===== src/rtl/epmp_mem_arbiter.sv =====
// EPMP memory arbiter: shares the external synchronous memory port between
// the CPU control unit and the debug/monitor host port. Each access runs
// IDLE -> ACCESS -> (WAIT for reads) -> ACK, one access outstanding at a time.
// Optional build macro EPMP_ARB_HOST_LOCK_EN adds host_lock_i, which masks the
// CPU request in IDLE so the host gets exclusive use of the memory.
module epmp_mem_arbiter #(
    parameter int unsigned AW          = 8,
    parameter int unsigned DW          = 8,
    parameter int unsigned RD_LATENCY  = 1,
    parameter int unsigned ROUND_ROBIN = 1
) (
    input  logic          clk_i,
    input  logic          rst_i,
`ifdef EPMP_ARB_HOST_LOCK_EN
    input  logic          host_lock_i,
`endif
    input  logic          cpu_req_i,
    input  logic          cpu_we_i,
    input  logic [AW-1:0] cpu_addr_i,
    input  logic [DW-1:0] cpu_wdata_i,
    output logic [DW-1:0] cpu_rdata_o,
    output logic          cpu_ack_o,
    input  logic          host_req_i,
    input  logic          host_we_i,
    input  logic [AW-1:0] host_addr_i,
    input  logic [DW-1:0] host_wdata_i,
    output logic [DW-1:0] host_rdata_o,
    output logic          host_ack_o,
    output logic          mem_en_o,
    output logic          mem_we_o,
    output logic [AW-1:0] mem_addr_o,
    output logic [DW-1:0] mem_wdata_o,
    input  logic [DW-1:0] mem_rdata_i,
    output logic          grant_host_o,
    output logic          busy_o
);

    localparam int unsigned CW = 2;

    // Read latency must fit the 2-bit wait counter.
    if (RD_LATENCY < 1 || RD_LATENCY > 3) begin : g_bad_rd_latency
        $error("epmp_mem_arbiter: RD_LATENCY must be in 1..3");
    end

    typedef enum logic [1:0] {
        S_IDLE   = 2'd0,
        S_ACCESS = 2'd1,
        S_WAIT   = 2'd2,
        S_ACK    = 2'd3
    } state_e;

    state_e        state_q, state_d;
    logic [CW-1:0] cnt_q, cnt_d;
    logic          mem_en_q, mem_en_d;
    logic          mem_we_q, mem_we_d;
    logic [AW-1:0] mem_addr_q, mem_addr_d;
    logic [DW-1:0] mem_wdata_q, mem_wdata_d;
    logic          grant_host_q, grant_host_d;
    logic          last_host_q, last_host_d;
    logic [DW-1:0] cpu_rdata_q, cpu_rdata_d;
    logic [DW-1:0] host_rdata_q, host_rdata_d;
    logic          cpu_ack_q, cpu_ack_d;
    logic          host_ack_q, host_ack_d;
    logic          busy_q, busy_d;
    logic          cpu_req_eff;
    logic          pick_host;

    // CPU request as seen by arbitration (masked while the host holds the lock).
`ifdef EPMP_ARB_HOST_LOCK_EN
    assign cpu_req_eff = cpu_req_i & ~host_lock_i;
`else
    assign cpu_req_eff = cpu_req_i;
`endif

    // State register and all registered outputs; reset aborts any access.
    always_ff @(posedge clk_i or posedge rst_i) begin
        if (rst_i) begin
            state_q      <= S_IDLE;
            cnt_q        <= '0;
            mem_en_q     <= 1'b0;
            mem_we_q     <= 1'b0;
            mem_addr_q   <= '0;
            mem_wdata_q  <= '0;
            grant_host_q <= 1'b0;
            last_host_q  <= 1'b1;
            cpu_rdata_q  <= '0;
            host_rdata_q <= '0;
            cpu_ack_q    <= 1'b0;
            host_ack_q   <= 1'b0;
            busy_q       <= 1'b0;
        end else begin
            state_q      <= state_d;
            cnt_q        <= cnt_d;
            mem_en_q     <= mem_en_d;
            mem_we_q     <= mem_we_d;
            mem_addr_q   <= mem_addr_d;
            mem_wdata_q  <= mem_wdata_d;
            grant_host_q <= grant_host_d;
            last_host_q  <= last_host_d;
            cpu_rdata_q  <= cpu_rdata_d;
            host_rdata_q <= host_rdata_d;
            cpu_ack_q    <= cpu_ack_d;
            host_ack_q   <= host_ack_d;
            busy_q       <= busy_d;
        end
    end

    // Next-state logic; registered outputs are computed for the state being entered.
    always_comb begin
        state_d      = state_q;
        cnt_d        = cnt_q;
        mem_en_d     = 1'b0;
        mem_we_d     = 1'b0;
        mem_addr_d   = mem_addr_q;
        mem_wdata_d  = mem_wdata_q;
        grant_host_d = grant_host_q;
        last_host_d  = last_host_q;
        cpu_rdata_d  = cpu_rdata_q;
        host_rdata_d = host_rdata_q;
        cpu_ack_d    = 1'b0;
        host_ack_d   = 1'b0;
        pick_host    = 1'b0;

        case (state_q)
            S_IDLE: begin
                if (cpu_req_eff && host_req_i) begin
                    pick_host = (ROUND_ROBIN != 0) ? ~last_host_q : 1'b0;
                end else begin
                    pick_host = host_req_i;
                end
                if (cpu_req_eff || host_req_i) begin
                    grant_host_d = pick_host;
                    mem_en_d     = 1'b1;
                    mem_we_d     = pick_host ? host_we_i    : cpu_we_i;
                    mem_addr_d   = pick_host ? host_addr_i  : cpu_addr_i;
                    mem_wdata_d  = pick_host ? host_wdata_i : cpu_wdata_i;
                    state_d      = S_ACCESS;
                end
            end
            S_ACCESS: begin
                // mem_we_q still holds the latched direction during this cycle.
                if (mem_we_q) begin
                    cpu_ack_d  = ~grant_host_q;
                    host_ack_d = grant_host_q;
                    state_d    = S_ACK;
                end else begin
                    cnt_d   = CW'(RD_LATENCY - 1);
                    state_d = S_WAIT;
                end
            end
            S_WAIT: begin
                if (cnt_q == '0) begin
                    if (grant_host_q) begin
                        host_rdata_d = mem_rdata_i;
                    end else begin
                        cpu_rdata_d  = mem_rdata_i;
                    end
                    cpu_ack_d  = ~grant_host_q;
                    host_ack_d = grant_host_q;
                    state_d    = S_ACK;
                end else begin
                    cnt_d = cnt_q - CW'(1);
                end
            end
            S_ACK: begin
                last_host_d = grant_host_q;
                state_d     = S_IDLE;
            end
            default: begin
                state_d = S_IDLE;
            end
        endcase

        busy_d = (state_d != S_IDLE);
    end

    assign cpu_rdata_o  = cpu_rdata_q;
    assign cpu_ack_o    = cpu_ack_q;
    assign host_rdata_o = host_rdata_q;
    assign host_ack_o   = host_ack_q;
    assign mem_en_o     = mem_en_q;
    assign mem_we_o     = mem_we_q;
    assign mem_addr_o   = mem_addr_q;
    assign mem_wdata_o  = mem_wdata_q;
    assign grant_host_o = grant_host_q;
    assign busy_o       = busy_q;

endmodule


===== config.mk =====
export PLATFORM = ihp-sg13g2
export DESIGN_NAME = epmp_mem_arbiter
export DESIGN_NICKNAME = d
export VERILOG_FILES = /design/src/rtl/epmp_mem_arbiter.sv
export SDC_FILE = /design/constraint.sdc
export NUM_CORES = 1
export LEC_CHECK = 0
export BUFFER_PORTS_ARGS = -buffer_cell sg13g2_buf_2
export CORE_AREA = 30 30 118 121
export DETAILED_ROUTE_END_ITERATION = 10
export DIE_AREA = 0 0 148 151
export PLACE_DENSITY = 0.8
export SYNTH_ARGS = -nofsm -noshare
export SYNTH_HDL_FRONTEND = slang
export SYNTH_SLANG_ARGS = --single-unit

===== constraint.sdc =====
create_clock -name clk_i -period 1.5 [get_ports clk_i]
set_input_delay 0.375 -clock clk_i [delete_from_list [all_inputs] [get_ports clk_i]]
set_output_delay 0.375 -clock clk_i [all_outputs]
set_load 0.03 [all_outputs]

; Yosys cells after proc, flatten, opt, wreduce, memory -nomap -nowiden
; Index checks and enable logic that the tools add are counted.
[classes]
add_sub_neg = 1
eq_ne = 5
n_mux = 22
bitwise_logic = 2
n_reduce_logical = 10
[ops]
columns = op, n
row1 = 8-bit 2-to-1 mux, 2
row2 = 1-bit 2-to-1 mux, 12
row3 = 3-bit AND reduction, 3
row4 = 2-bit 2-to-1 mux, 4
row5 = 2-bit case mux with 4 select lines, 1
row6 = 2-bit == test (second input constant), 2
row7 = 2-bit zero test, 2
row8 = 2-bit inequality test (second input constant), 2
row9 = 1-bit case mux with 2 select lines, 2
row10 = 2-bit case mux with 2 select lines, 1
row11 = 2-bit nonzero test, 2
row12 = 2-bit by 1-bit == test with 1-bit output (second input constant), 1
row13 = 1-bit inverter, 2
row14 = 2-bit AND reduction, 1
row15 = 2-bit by 1-bit subtractor with 2-bit output (second input constant), 1
row16 = 1-bit logical AND, 1
row17 = 1-bit logical OR, 1
[totals]
reg_bits = 43
input_bits = 46
elab_cells = 53

; Depth between registers and ports, before layout
; Gate-level depths: netlist of the first run.
[depth]
word_depth = 6
mapped_depth = 6

; Least setup slack after synthesis of the first run
; No wires, ideal clock.
[synth_path]
path_type = input to register
start = in host_req_i
end = reg mem_wdata_q[0], in the netlist mem_wdata_o[0]
arrival_ns = 0.856
required_time_ns = 1.370
setup_slack_ns = 0.514
cell_stages = 5
path_cell_list = buf_2 -> inv_2 -> buf_2 -> a221oi_1 -> a22oi_1
[synth_via]
elab_chain_cells = 4
[synth_rtl]
columns = item, line
row1 = "start, declared", 23  ; input logic host_req_i,
row2 = 1-bit logical AND, 126  ; if (cpu_req_eff && host_req_i) begin
row3 = 1-bit 2-to-1 mux, 126
row4 = 1-bit 2-to-1 mux, 124  ; case (state_q)
row5 = 8-bit 2-to-1 mux, 136  ; mem_wdata_d = pick_host ? host_wdata_i : cpu_wdata_i;
row6 = "end signal, assigned", 97  ; mem_wdata_q <= mem_wdata_d;
row7 = "end, declared", 57  ; logic [DW-1:0] mem_wdata_q, mem_wdata_d;
; Parallel ways exist; a longest one is shown, timed or not. The select of a mux whose other input is x is not followed.
; A chain may end at the register's enable or synchronous reset.

; Worst setup path in the final report of the first run
[layout_path]
start = reg state_q[0]
end = reg mem_wdata_q[3], in the netlist mem_wdata_o[3]
[layout_via]
elab_chain_cells = 2
[layout_rtl]
columns = item, line
row1 = "start, declared", 52  ; state_e state_q, state_d;
row2 = "start signal, assigned", 92  ; state_q <= state_d;
row3 = 2-bit zero test, 124
row4 = 2-bit AND reduction (no source line), -
; Every way passes these cells.

==> flow_summary.toml, run 1 <==
[critical_path]
cp.required_ns = 1.59
arrival_ns = 1.12
crit_start = "state_q[0]"
path_max_fanout = 7
reg2reg_slack_ns = 0.47
startpoint_type = "register"
crit_type = "register to register"
cp-end-kind = "register"
r2r_start = "state_q[0]"

[sta]
slew_headroom_pct = 89.97
finalCriticalPeriod_ns = 1.030
setup_viol = 0
slew_viol_final = 0
finalHoldViolations = 0
period_share_pct = 68.68
fmax_ghz = 0.9707
fin_tns_setup_ns = 0
worst_slew_pin_slew_ns = 0.2516
hold_ws_ns = 0.2985
fin_skew_ns = 0.004344
fanout_violations = 0
rsz0062_at_grt = "no"

[flow_run]
drv_cap = 0

[logic_synthesis]
synth_comb_area_leader = "compound AO/OA/AOI/OAI gates"
syn-cell-area_sq_um = 3754
synth_xor_area_share_pct = 0.3867
synth_compound_gate_area_share_pct = 17.10
synthSimpleGateAreaFrac_pct = 9.426
synth_seq_cells = 43
syn_inst = 195
synthMuxAreaShare_pct = 7.735
ys_seq_area_share_pct = 56.12
synth.avg_cell_area_sq_um = 19.25
synth_cell_types = 25
synthesis.nets = 241
synth_top_area_cell = "dfrbpq_1"
ys_top_cells_by_area = "dfrbpq_1 56%, mux2_1 7.7%, a221oi_1 6.2%"
synth_top_area_share_pct = 56.12
yosys_warnings = 1

[floorplan]
fp.dieW_um = 148
core_sq_um = 7925
io_pins = 84
nWellTaps = 0
dieArea_sq_um = 22350
rows = 24
die_h_um = 151
start_util_pct = 47.37

[detailed_routing]
wl_per_cell_um = 28.64
routed_via_density = 5.728
wirelength_mm = 8.734
dr.pass1.iters = 4
drc_errors = 0
vias = 1747
drtIter0Drc = 76
ant_nets = 0

[power]
pwr_density_cell_nw_per_um2 = 1001
total_power_mw = 4.671
irDropWorstVdd_mv = 8.021
p_leak_nw = 229.2

[clock_network]
ctsHoldBuffers = 0
worstSkewPairLatency_ns = 0.22
clk_path_buf_depth = 2
numCtsBuffers = 9
cts_sinks = 43
path_clk_slew_ns = 0.04
h-tree-depth = 3
cts_setup_buffers = 0
cts_resized = 0
cts_tree = "built"
cts_root_buf = "buf_4"

[grt]
grt_pass1_vias = 1860
antenna_found_initial = 0
grt_pass1_wl_mm = 12.57
gr-usage-all-layers_pct = 5.303
grt_max_degree = 9
gr-total-overflow = 0

[layout]
layout_commonest_cell = "buf_2"
area_delta_synth_final_pct = 24.26
final_cell_mix = "86 x buf_2, 43 x dfrbpq_1, 28 x buf_1, 25 x inv_1, 21 x o21ai_1"
layout-drive-gt1-share_pct = 32.13
antennaDiodeCount = 0
final_nets = 348

[hold_path]
min_from = "mem_addr_o[2]"
hp-class = "register to register"

[place]
io_buffer_count = 83
dp_hpwl_mm = 7.389
gp_congestion = 0.5890

[status]
status = "completed"
-- worst max-delay path, stage by stage, from the launching register on --
cell      delay [ns]
dfrbpq_1        0.23
buf_1           0.12
or2_2           0.19
buf_1           0.15
a221oi_1        0.14
a22oi_1         0.08
-- worst paths after layout --
kind	cells past startpoint	endpoint
hold reg to reg	2	mem_addr_o[2]
setup / recovery	5	mem_wdata_o[3]
hold / removal	2	mem_addr_o[2]
min in group asynchronous	2	cpu_rdata_o[1]
setup reg to reg	5	mem_wdata_o[3]
max in group asynchronous	4	mem_en_o
-- sequential cells by signal, indices dropped and copies added (netlist names) --
name and flops:
cpu_rdata_o 8, host_rdata_o 8, mem_addr_o 8, mem_wdata_o 8, cnt_q 2, state_q 2, busy_o 1, cpu_ack_o 1
grant_host_o 1, host_ack_o 1, last_host_q 1, mem_en_o 1, mem_we_o 1
-- report_power, final --
| part | internal [mW] | switching (mW) |
|---|---|---|
| registers | 2.28 | 0.187 |
| logic | 0.695 | 1.03 |
| clock network | 0.230 | 0.245 |
| total | 3.21 | 1.47 |
-- stage by stage --
step	area (sq um)	instances	utilization (%)	setup WS, ns
floorplan	3754	195	-	0.1672
global placement	4507	291	56.87	0.4102
detailed placement	4507	291	56.87	0.3974
CTS	4665	305	58.86	0.4705
global route	4665	305	58.86	0.3788
finish	4665	305	58.86	0.4698
-- synthesized netlist by cell type (all sizes together) --
library cell and count:
a21o 2, a21oi 1, a221oi 16, a22oi 17, and2 17, buf 18
dfrbpq 43, inv 21, mux2 16, nand2 5, nand2b 3, nand3 2
nand3b 1, nor2 2, nor2b 4, nor3 3, o21ai 21, or2 2
xor2 1
-- routing by layer --
layer	GRT usage (%)	routed length, um	vias up
Metal1	-	-	940
Metal2	11.61	4150	791
Metal3	9.753	4542	16
Metal4	0	40	0
Metal5	0	0	-
-- kinds of logic after synthesis --
logic type,Yosys count
compound gates,57
flops,43
simple gates,39
buf+inv,39
mux,16
xor+xnor,1
-- layout make-up --
cell class	count	area, sq um
multi-input cells	113	1301
flip-flops and latches	43	2107
clock inverters	5	27.22
clock buffers	9	130.6
inverters	21	116.1
repair buffers	114	983.4
fillers	441	3260
No activity file was read; power rests on OpenSTA's default activity.
==> inputs of run 2 (changes only) <==
- ABC_AREA: not set -> 1
- CORE_AREA: 30 30 118 121 -> 30 30 123 126
- DIE_AREA: 0 0 148 151 -> 0 0 153 156
- PLACE_DENSITY: 0.8 -> 0.76
- clock period: 1.5 -> 0.9 ns (I/O delays scaled with it)
==> flow_summary.toml, run 2 <==
[grt]
grt_pass1_wl_mm = 12.87
gr-usage-all-layers_pct = 4.991
antenna_found_initial = 0
gr-total-overflow = 0
grt_pass1_vias = 1901
grt_max_degree = 9

[sta]
rsz0062_at_grt = "yes"
setup_viol = 0
finalHoldViolations = 0
slew_viol_final = 0
period_share_pct = 96.78
fanout_violations = 0
fmax_ghz = 1.148
worst_slew_pin_slew_ns = 0.1474
slew_headroom_pct = 94.12
fin_skew_ns = 0.002448
finalCriticalPeriod_ns = 0.8710
fin_tns_setup_ns = 0

[detailed_routing]
drc_errors = 0
wl_per_cell_um = 25.13
routed_via_density = 5.189
dr.pass1.iters = 4
drtIter0Drc = 56
vias = 1842
wirelength_mm = 8.920
wl_metal3_mm = 3.292
wl_metal2_mm = 5.484
wl_metal4_um = 143
ant_nets = 0

[status]
status = "completed"

[critical_path]
cp.required_ns = 0.99
path_max_fanout = 8
arrival_ns = 0.96
startpoint_type = "register"
cp-end-kind = "register"
crit_type = "register to register"

[power]
p_leak_nw = 264.4
total_power_mw = 8.095
pwr_density_cell_nw_per_um2 = 1598
irDropWorstVdd_mv = 13.93

[logic_synthesis]
synth.avg_cell_area_sq_um = 16.99
syn-cell-area_sq_um = 3805
synth_cell_types = 21
synth_top_area_cell = "dfrbpq_1"
yosys_warnings = 1
synthesis.nets = 270
synth_flop_cell = "dfrbpq_1"
ys_top_cells_by_area = "dfrbpq_1 55%, nand2_1 10%, nand3b_1 5.7%"
synth_top_area_share_pct = 55.36
synthTopCellsByCount = "54 x nand2_1, 43 x dfrbpq_1, 24 x inv_1"
synth_seq_cells = 43
ys_seq_area_share_pct = 55.36
syn_inst = 224
yosysMostFrequentCell = "nand2_1"

[place]
placed_area_sq_um = 4790
dp_hpwl_mm = 7.422
io_buffer_count = 83
gp_congestion = 0.5482

[floorplan]
io_pins = 84
rows = 25
fp.dieW_um = 153
core_sq_um = 8754
nWellTaps = 0
dieArea_sq_um = 23870
die_h_um = 156
start_util_pct = 43.46

[clock_network]
cts_sinks = 43
cts_root_buf = "buf_4"
worstSkewPairLatency_ns = 0.22
h-tree-depth = 3
ctsHoldBuffers = 0
clk_path_buf_depth = 2
cts_tree = "built"
numCtsBuffers = 9
path_clk_slew_ns = 0.04

[layout]
final_cell_mix = "87 x buf_2, 50 x nand2_1, 39 x dfrbpq_1, 28 x inv_1, 21 x buf_1"
layout-drive-gt1-share_pct = 38.59
area_delta_synth_final_pct = 33.14
design_area_sq_um = 5066
fill_cells = 496
post-route-util_pct = 57.87
layout_commonest_cell = "buf_2"
antennaDiodeCount = 0
final_nets = 398

[flow_run]
drv_cap = 0

[hold_path]
hp-class = "input port to register"
run 2: per-stage QoR:
stage | worst slack, ns | instances | hold slack (ns)
final | 0.02901 | 355 | 0.1737
after global routing | -0.02653 | 355 | 0.1496
after CTS | 0.02076 | 348 | 0.1628
after detailed placement | -0.008845 | 335 | 0.2828
after global placement | 0.002013 | 335 | 0.2788
after floorplan | 0.03658 | 224 | 0.2679
run 2: cells by family (layout without fill, tap and decap cells):
| group | count (synthesis) | in the layout | share of synthesized area, % |
|---|---|---|---|
| simple gates | 126 | 126 | 29.61 |
| compound gates | 19 | 19 | 4.530 |
| flops | 43 | 43 | 55.36 |
| xor+xnor | 1 | 1 | 0.3815 |
| buf+inv | 35 | 166 | 10.11 |
run 2: worst paths after layout:
path	cells past startpoint	slack, ns	end	from
hold / removal	3	0.17	host_rdata_o[7]	mem_rdata_i[7]
setup / recovery	7	0.03	host_rdata_o[4]	state_q[1]
hold reg to reg	2	0.29	mem_wdata_o[0]	mem_wdata_o[0]
max in group asynchronous	4	0.41	mem_addr_o[4]	rst_i
setup reg to reg	7	0.03	host_rdata_o[4]	state_q[1]
min in group asynchronous	2	0.29	mem_wdata_o[2]	rst_i
run 2: worst max-delay path, cell delays in order (launching register included):
cell	delay (ns)
dfrbpq_2	0.21
inv_4	0.03
nor2_2	0.07
nand2_2	0.08
nor2_2	0.15
buf_8	0.13
nand2_2	0.04
o21ai_1	0.04
run 2: layout make-up:
class / instances / area, sq um / area share (%)
timing repair buffer: 126 / 1312 / 25.90
multi-input combinational: 146 / 1328 / 26.22
clock buffer: 9 / 130.6 / 2.579
inverter: 26 / 154.2 / 3.044
sequential: 43 / 2114 / 41.73
clock inverter: 5 / 27.22 / 0.5372
run 2: power by group:
part / switching, mW / internal (mW)
Combinational: 1.89 / 1.33
Sequential: 0.283 / 3.80
Clock: 0.407 / 0.384
Total: 2.58 / 5.52
run 2: layer usage:
metal / part of all wire, % / global-route usage [%]
Metal5: 0 / 0
Metal4: 1.6 / 0.01923
Metal3: 37 / 6.808
Metal2: 61 / 14.08
run 2: what timing repair did:
item / CTS / global route
pin swaps: 1 / 5
setup endpoints to repair: 2 / 27
gates resized for setup: 1 / 12
setup buffers: 0 / 7
==> inputs of run 3 (changes only) <==
- CORE_AREA: 30 30 123 126 -> 30 30 121 124
- CTS_BUF_LIST: not set -> sg13g2_buf_4
- DIE_AREA: 0 0 153 156 -> 0 0 151 154
- PLACE_DENSITY: 0.76 -> 0.79
==> flow_summary.toml, run 3 (synthesis results as in run 2) <==
[clock_network]
h-tree-depth = 3
ctsHoldBuffers = 0
clk_path_buf_depth = 2
worstSkewPairLatency_ns = 0.22
cts_sinks = 43
cts_tree = "built"
path_clk_slew_ns = 0.04
numCtsBuffers = 9
cts_root_buf = "buf_4"

[power]
irDropWorstVdd_mv = 20.86
combPwrFrac_pct = 38.4
clock_power_share_pct = 10.1
pwr_density_cell_nw_per_um2 = 1623
p_int_mw = 5.402
switching_share_pct = 32.28
p_switching_mw = 2.576
p_leak_nw = 237.0
p_seq_share_pct = 51.5

[floorplan]
fp.dieW_um = 151
die_h_um = 154
core_sq_um = 8230
dieArea_sq_um = 23250
nWellTaps = 0
io_pins = 84
start_util_pct = 46.23
rows = 24

[layout]
layout_commonest_cell = "buf_2"
antennaDiodeCount = 0
design_area_sq_um = 4915
final_nets = 391
final_cell_mix = "94 x buf_2, 53 x nand2_1, 40 x dfrbpq_1, 28 x inv_1, 19 x nand3_1"
layout-drive-gt1-share_pct = 38.22
area_delta_synth_final_pct = 29.18
post-route-util_pct = 59.72

[detailed_routing]
wl_metal2_mm = 5.702
wl_metal3_mm = 3.170
wirelength_mm = 8.996
vias = 1796
dr.max_layer_used = "Metal5"
ant_nets = 0
drtIter0Drc = 103
dr.pass1.iters = 4
drc_errors = 0
wl_per_cell_um = 25.85
wl_metal4_um = 107
routed_via_density = 5.161

[grt]
grt_pass1_vias = 1827
grt_max_degree = 9
gr-total-overflow = 0
grt_pass1_wl_mm = 12.94
antenna_found_initial = 0
gr-usage-all-layers_pct = 5.265

[critical_path]
path_max_fanout = 4
arrival_ns = 0.96
cpPeakStageDelay_ns = 0.22
cp.required_ns = 0.99
crit_type = "register to register"
cp.depth = 7
slowest_stage = "dfrbpq_2"
reg2regPathDepth = 7
cp_top_family = "simple AND/OR/NAND/NOR gates"
reg2reg_slack_ns = 0.03
path_buf_inv = 2
crit_top_cell = "nor2_2"
startpoint_type = "register"
cp-end-kind = "register"
path_cells = "inv_4, nor2_2, nand2_2, nor2_2, buf_2, nand2_1, o21ai_1"

[status]
status = "completed"

[sta]
fmax_ghz = 1.149
finalHoldViolations = 0
fin_skew_ns = 0.005093
worst_slew_pin_slew_ns = 0.1273
fanout_violations = 0
period_share_pct = 96.67
slew_headroom_pct = 94.93
slew_viol_final = 0
setup_viol = 0
hold_ws_ns = 0.1769
rsz0062_at_grt = "yes"
finalCriticalPeriod_ns = 0.8701

[flow_run]
drv_cap = 0

[hold_path]
holdPathStages = 3
hp-class = "input port to register"

[place]
io_buffer_count = 83
gp_congestion = 0.5164
placed_area_sq_um = 4699
dp_hpwl_mm = 7.493
[run 3: cell types whose count changed in the layout (fill, tap and decap cells not counted), sizes merged]
cell	before	now
buf	135	128
[run 3: layout make-up]
class | instances | area (sq um)
Clock buffer | 9 | 130.6
Inverter | 26 | 154.2
Sequential cell | 43 | 2112
Timing Repair Buffer | 119 | 1170
Multi-Input combinational cell | 146 | 1321
Fill cell | 456 | 3315
Clock inverter | 5 | 27.22
[run 3: power groups by stage]
stage | sequential [mW] | clock [mW] | combinational, mW
floorplan | 4.79 | 0 | 1.22
global placement | 4.11 | 0 | 2.96
detailed placement | 4.12 | 0 | 3.04
CTS | 4.10 | 0.833 | 3.05
global route | 4.17 | 0.895 | 3.35
finish | 4.11 | 0.807 | 3.06
[run 3: routing by layer]
| metal | up-vias | GRT usage [%] |
|---|---|---|
| Metal5 | - | 0 |
| Metal4 | 2 | 0 |
| Metal3 | 28 | 6.839 |
| Metal2 | 776 | 15.06 |
| Metal1 | 990 | - |
[run 3: path summary, 6_finish.rpt]
kind                                   endpoint           start
worst max-delay path             cpu_rdata_o[4]      state_q[1]
worst min-delay path             cpu_rdata_o[2]  mem_rdata_i[2]
worst max register to register   cpu_rdata_o[4]      state_q[1]
worst min register to register   mem_wdata_o[0]  mem_wdata_o[0]
max in group asynchronous            state_q[1]           rst_i
min in group asynchronous       host_rdata_o[3]           rst_i
[run 3: worst min-delay path, stage by stage]
cell     delay [ns]
buf_2          0.07
nand2_2        0.03
o21ai_1        0.04
[run 3: what timing repair did]
| item | 4_1_cts | 5_1_grt |
|---|---|---|
| setup buffers | 0 | 1 |
| gates resized for setup | 1 | 11 |
| pin swaps | 0 | 1 |
| endpoints found under the setup margin | 1 | 21 |
[run 3: metrics by stage]
step / std cells / setup slack (ns) / TNS (ns) / power (mW)
6_report: 348 / 0.02994 / 0 / 7.978
5_1_grt: 348 / -0.03682 / -0.07724 / 8.417
2_1_floorplan: 224 / 0.03658 / 0 / 6.009
3_5_place_dp: 333 / -0.03298 / -0.07777 / 7.159
4_1_cts: 347 / 0.004516 / 0 / 7.987
3_3_place_gp: 333 / -0.007923 / -0.01309 / 7.072
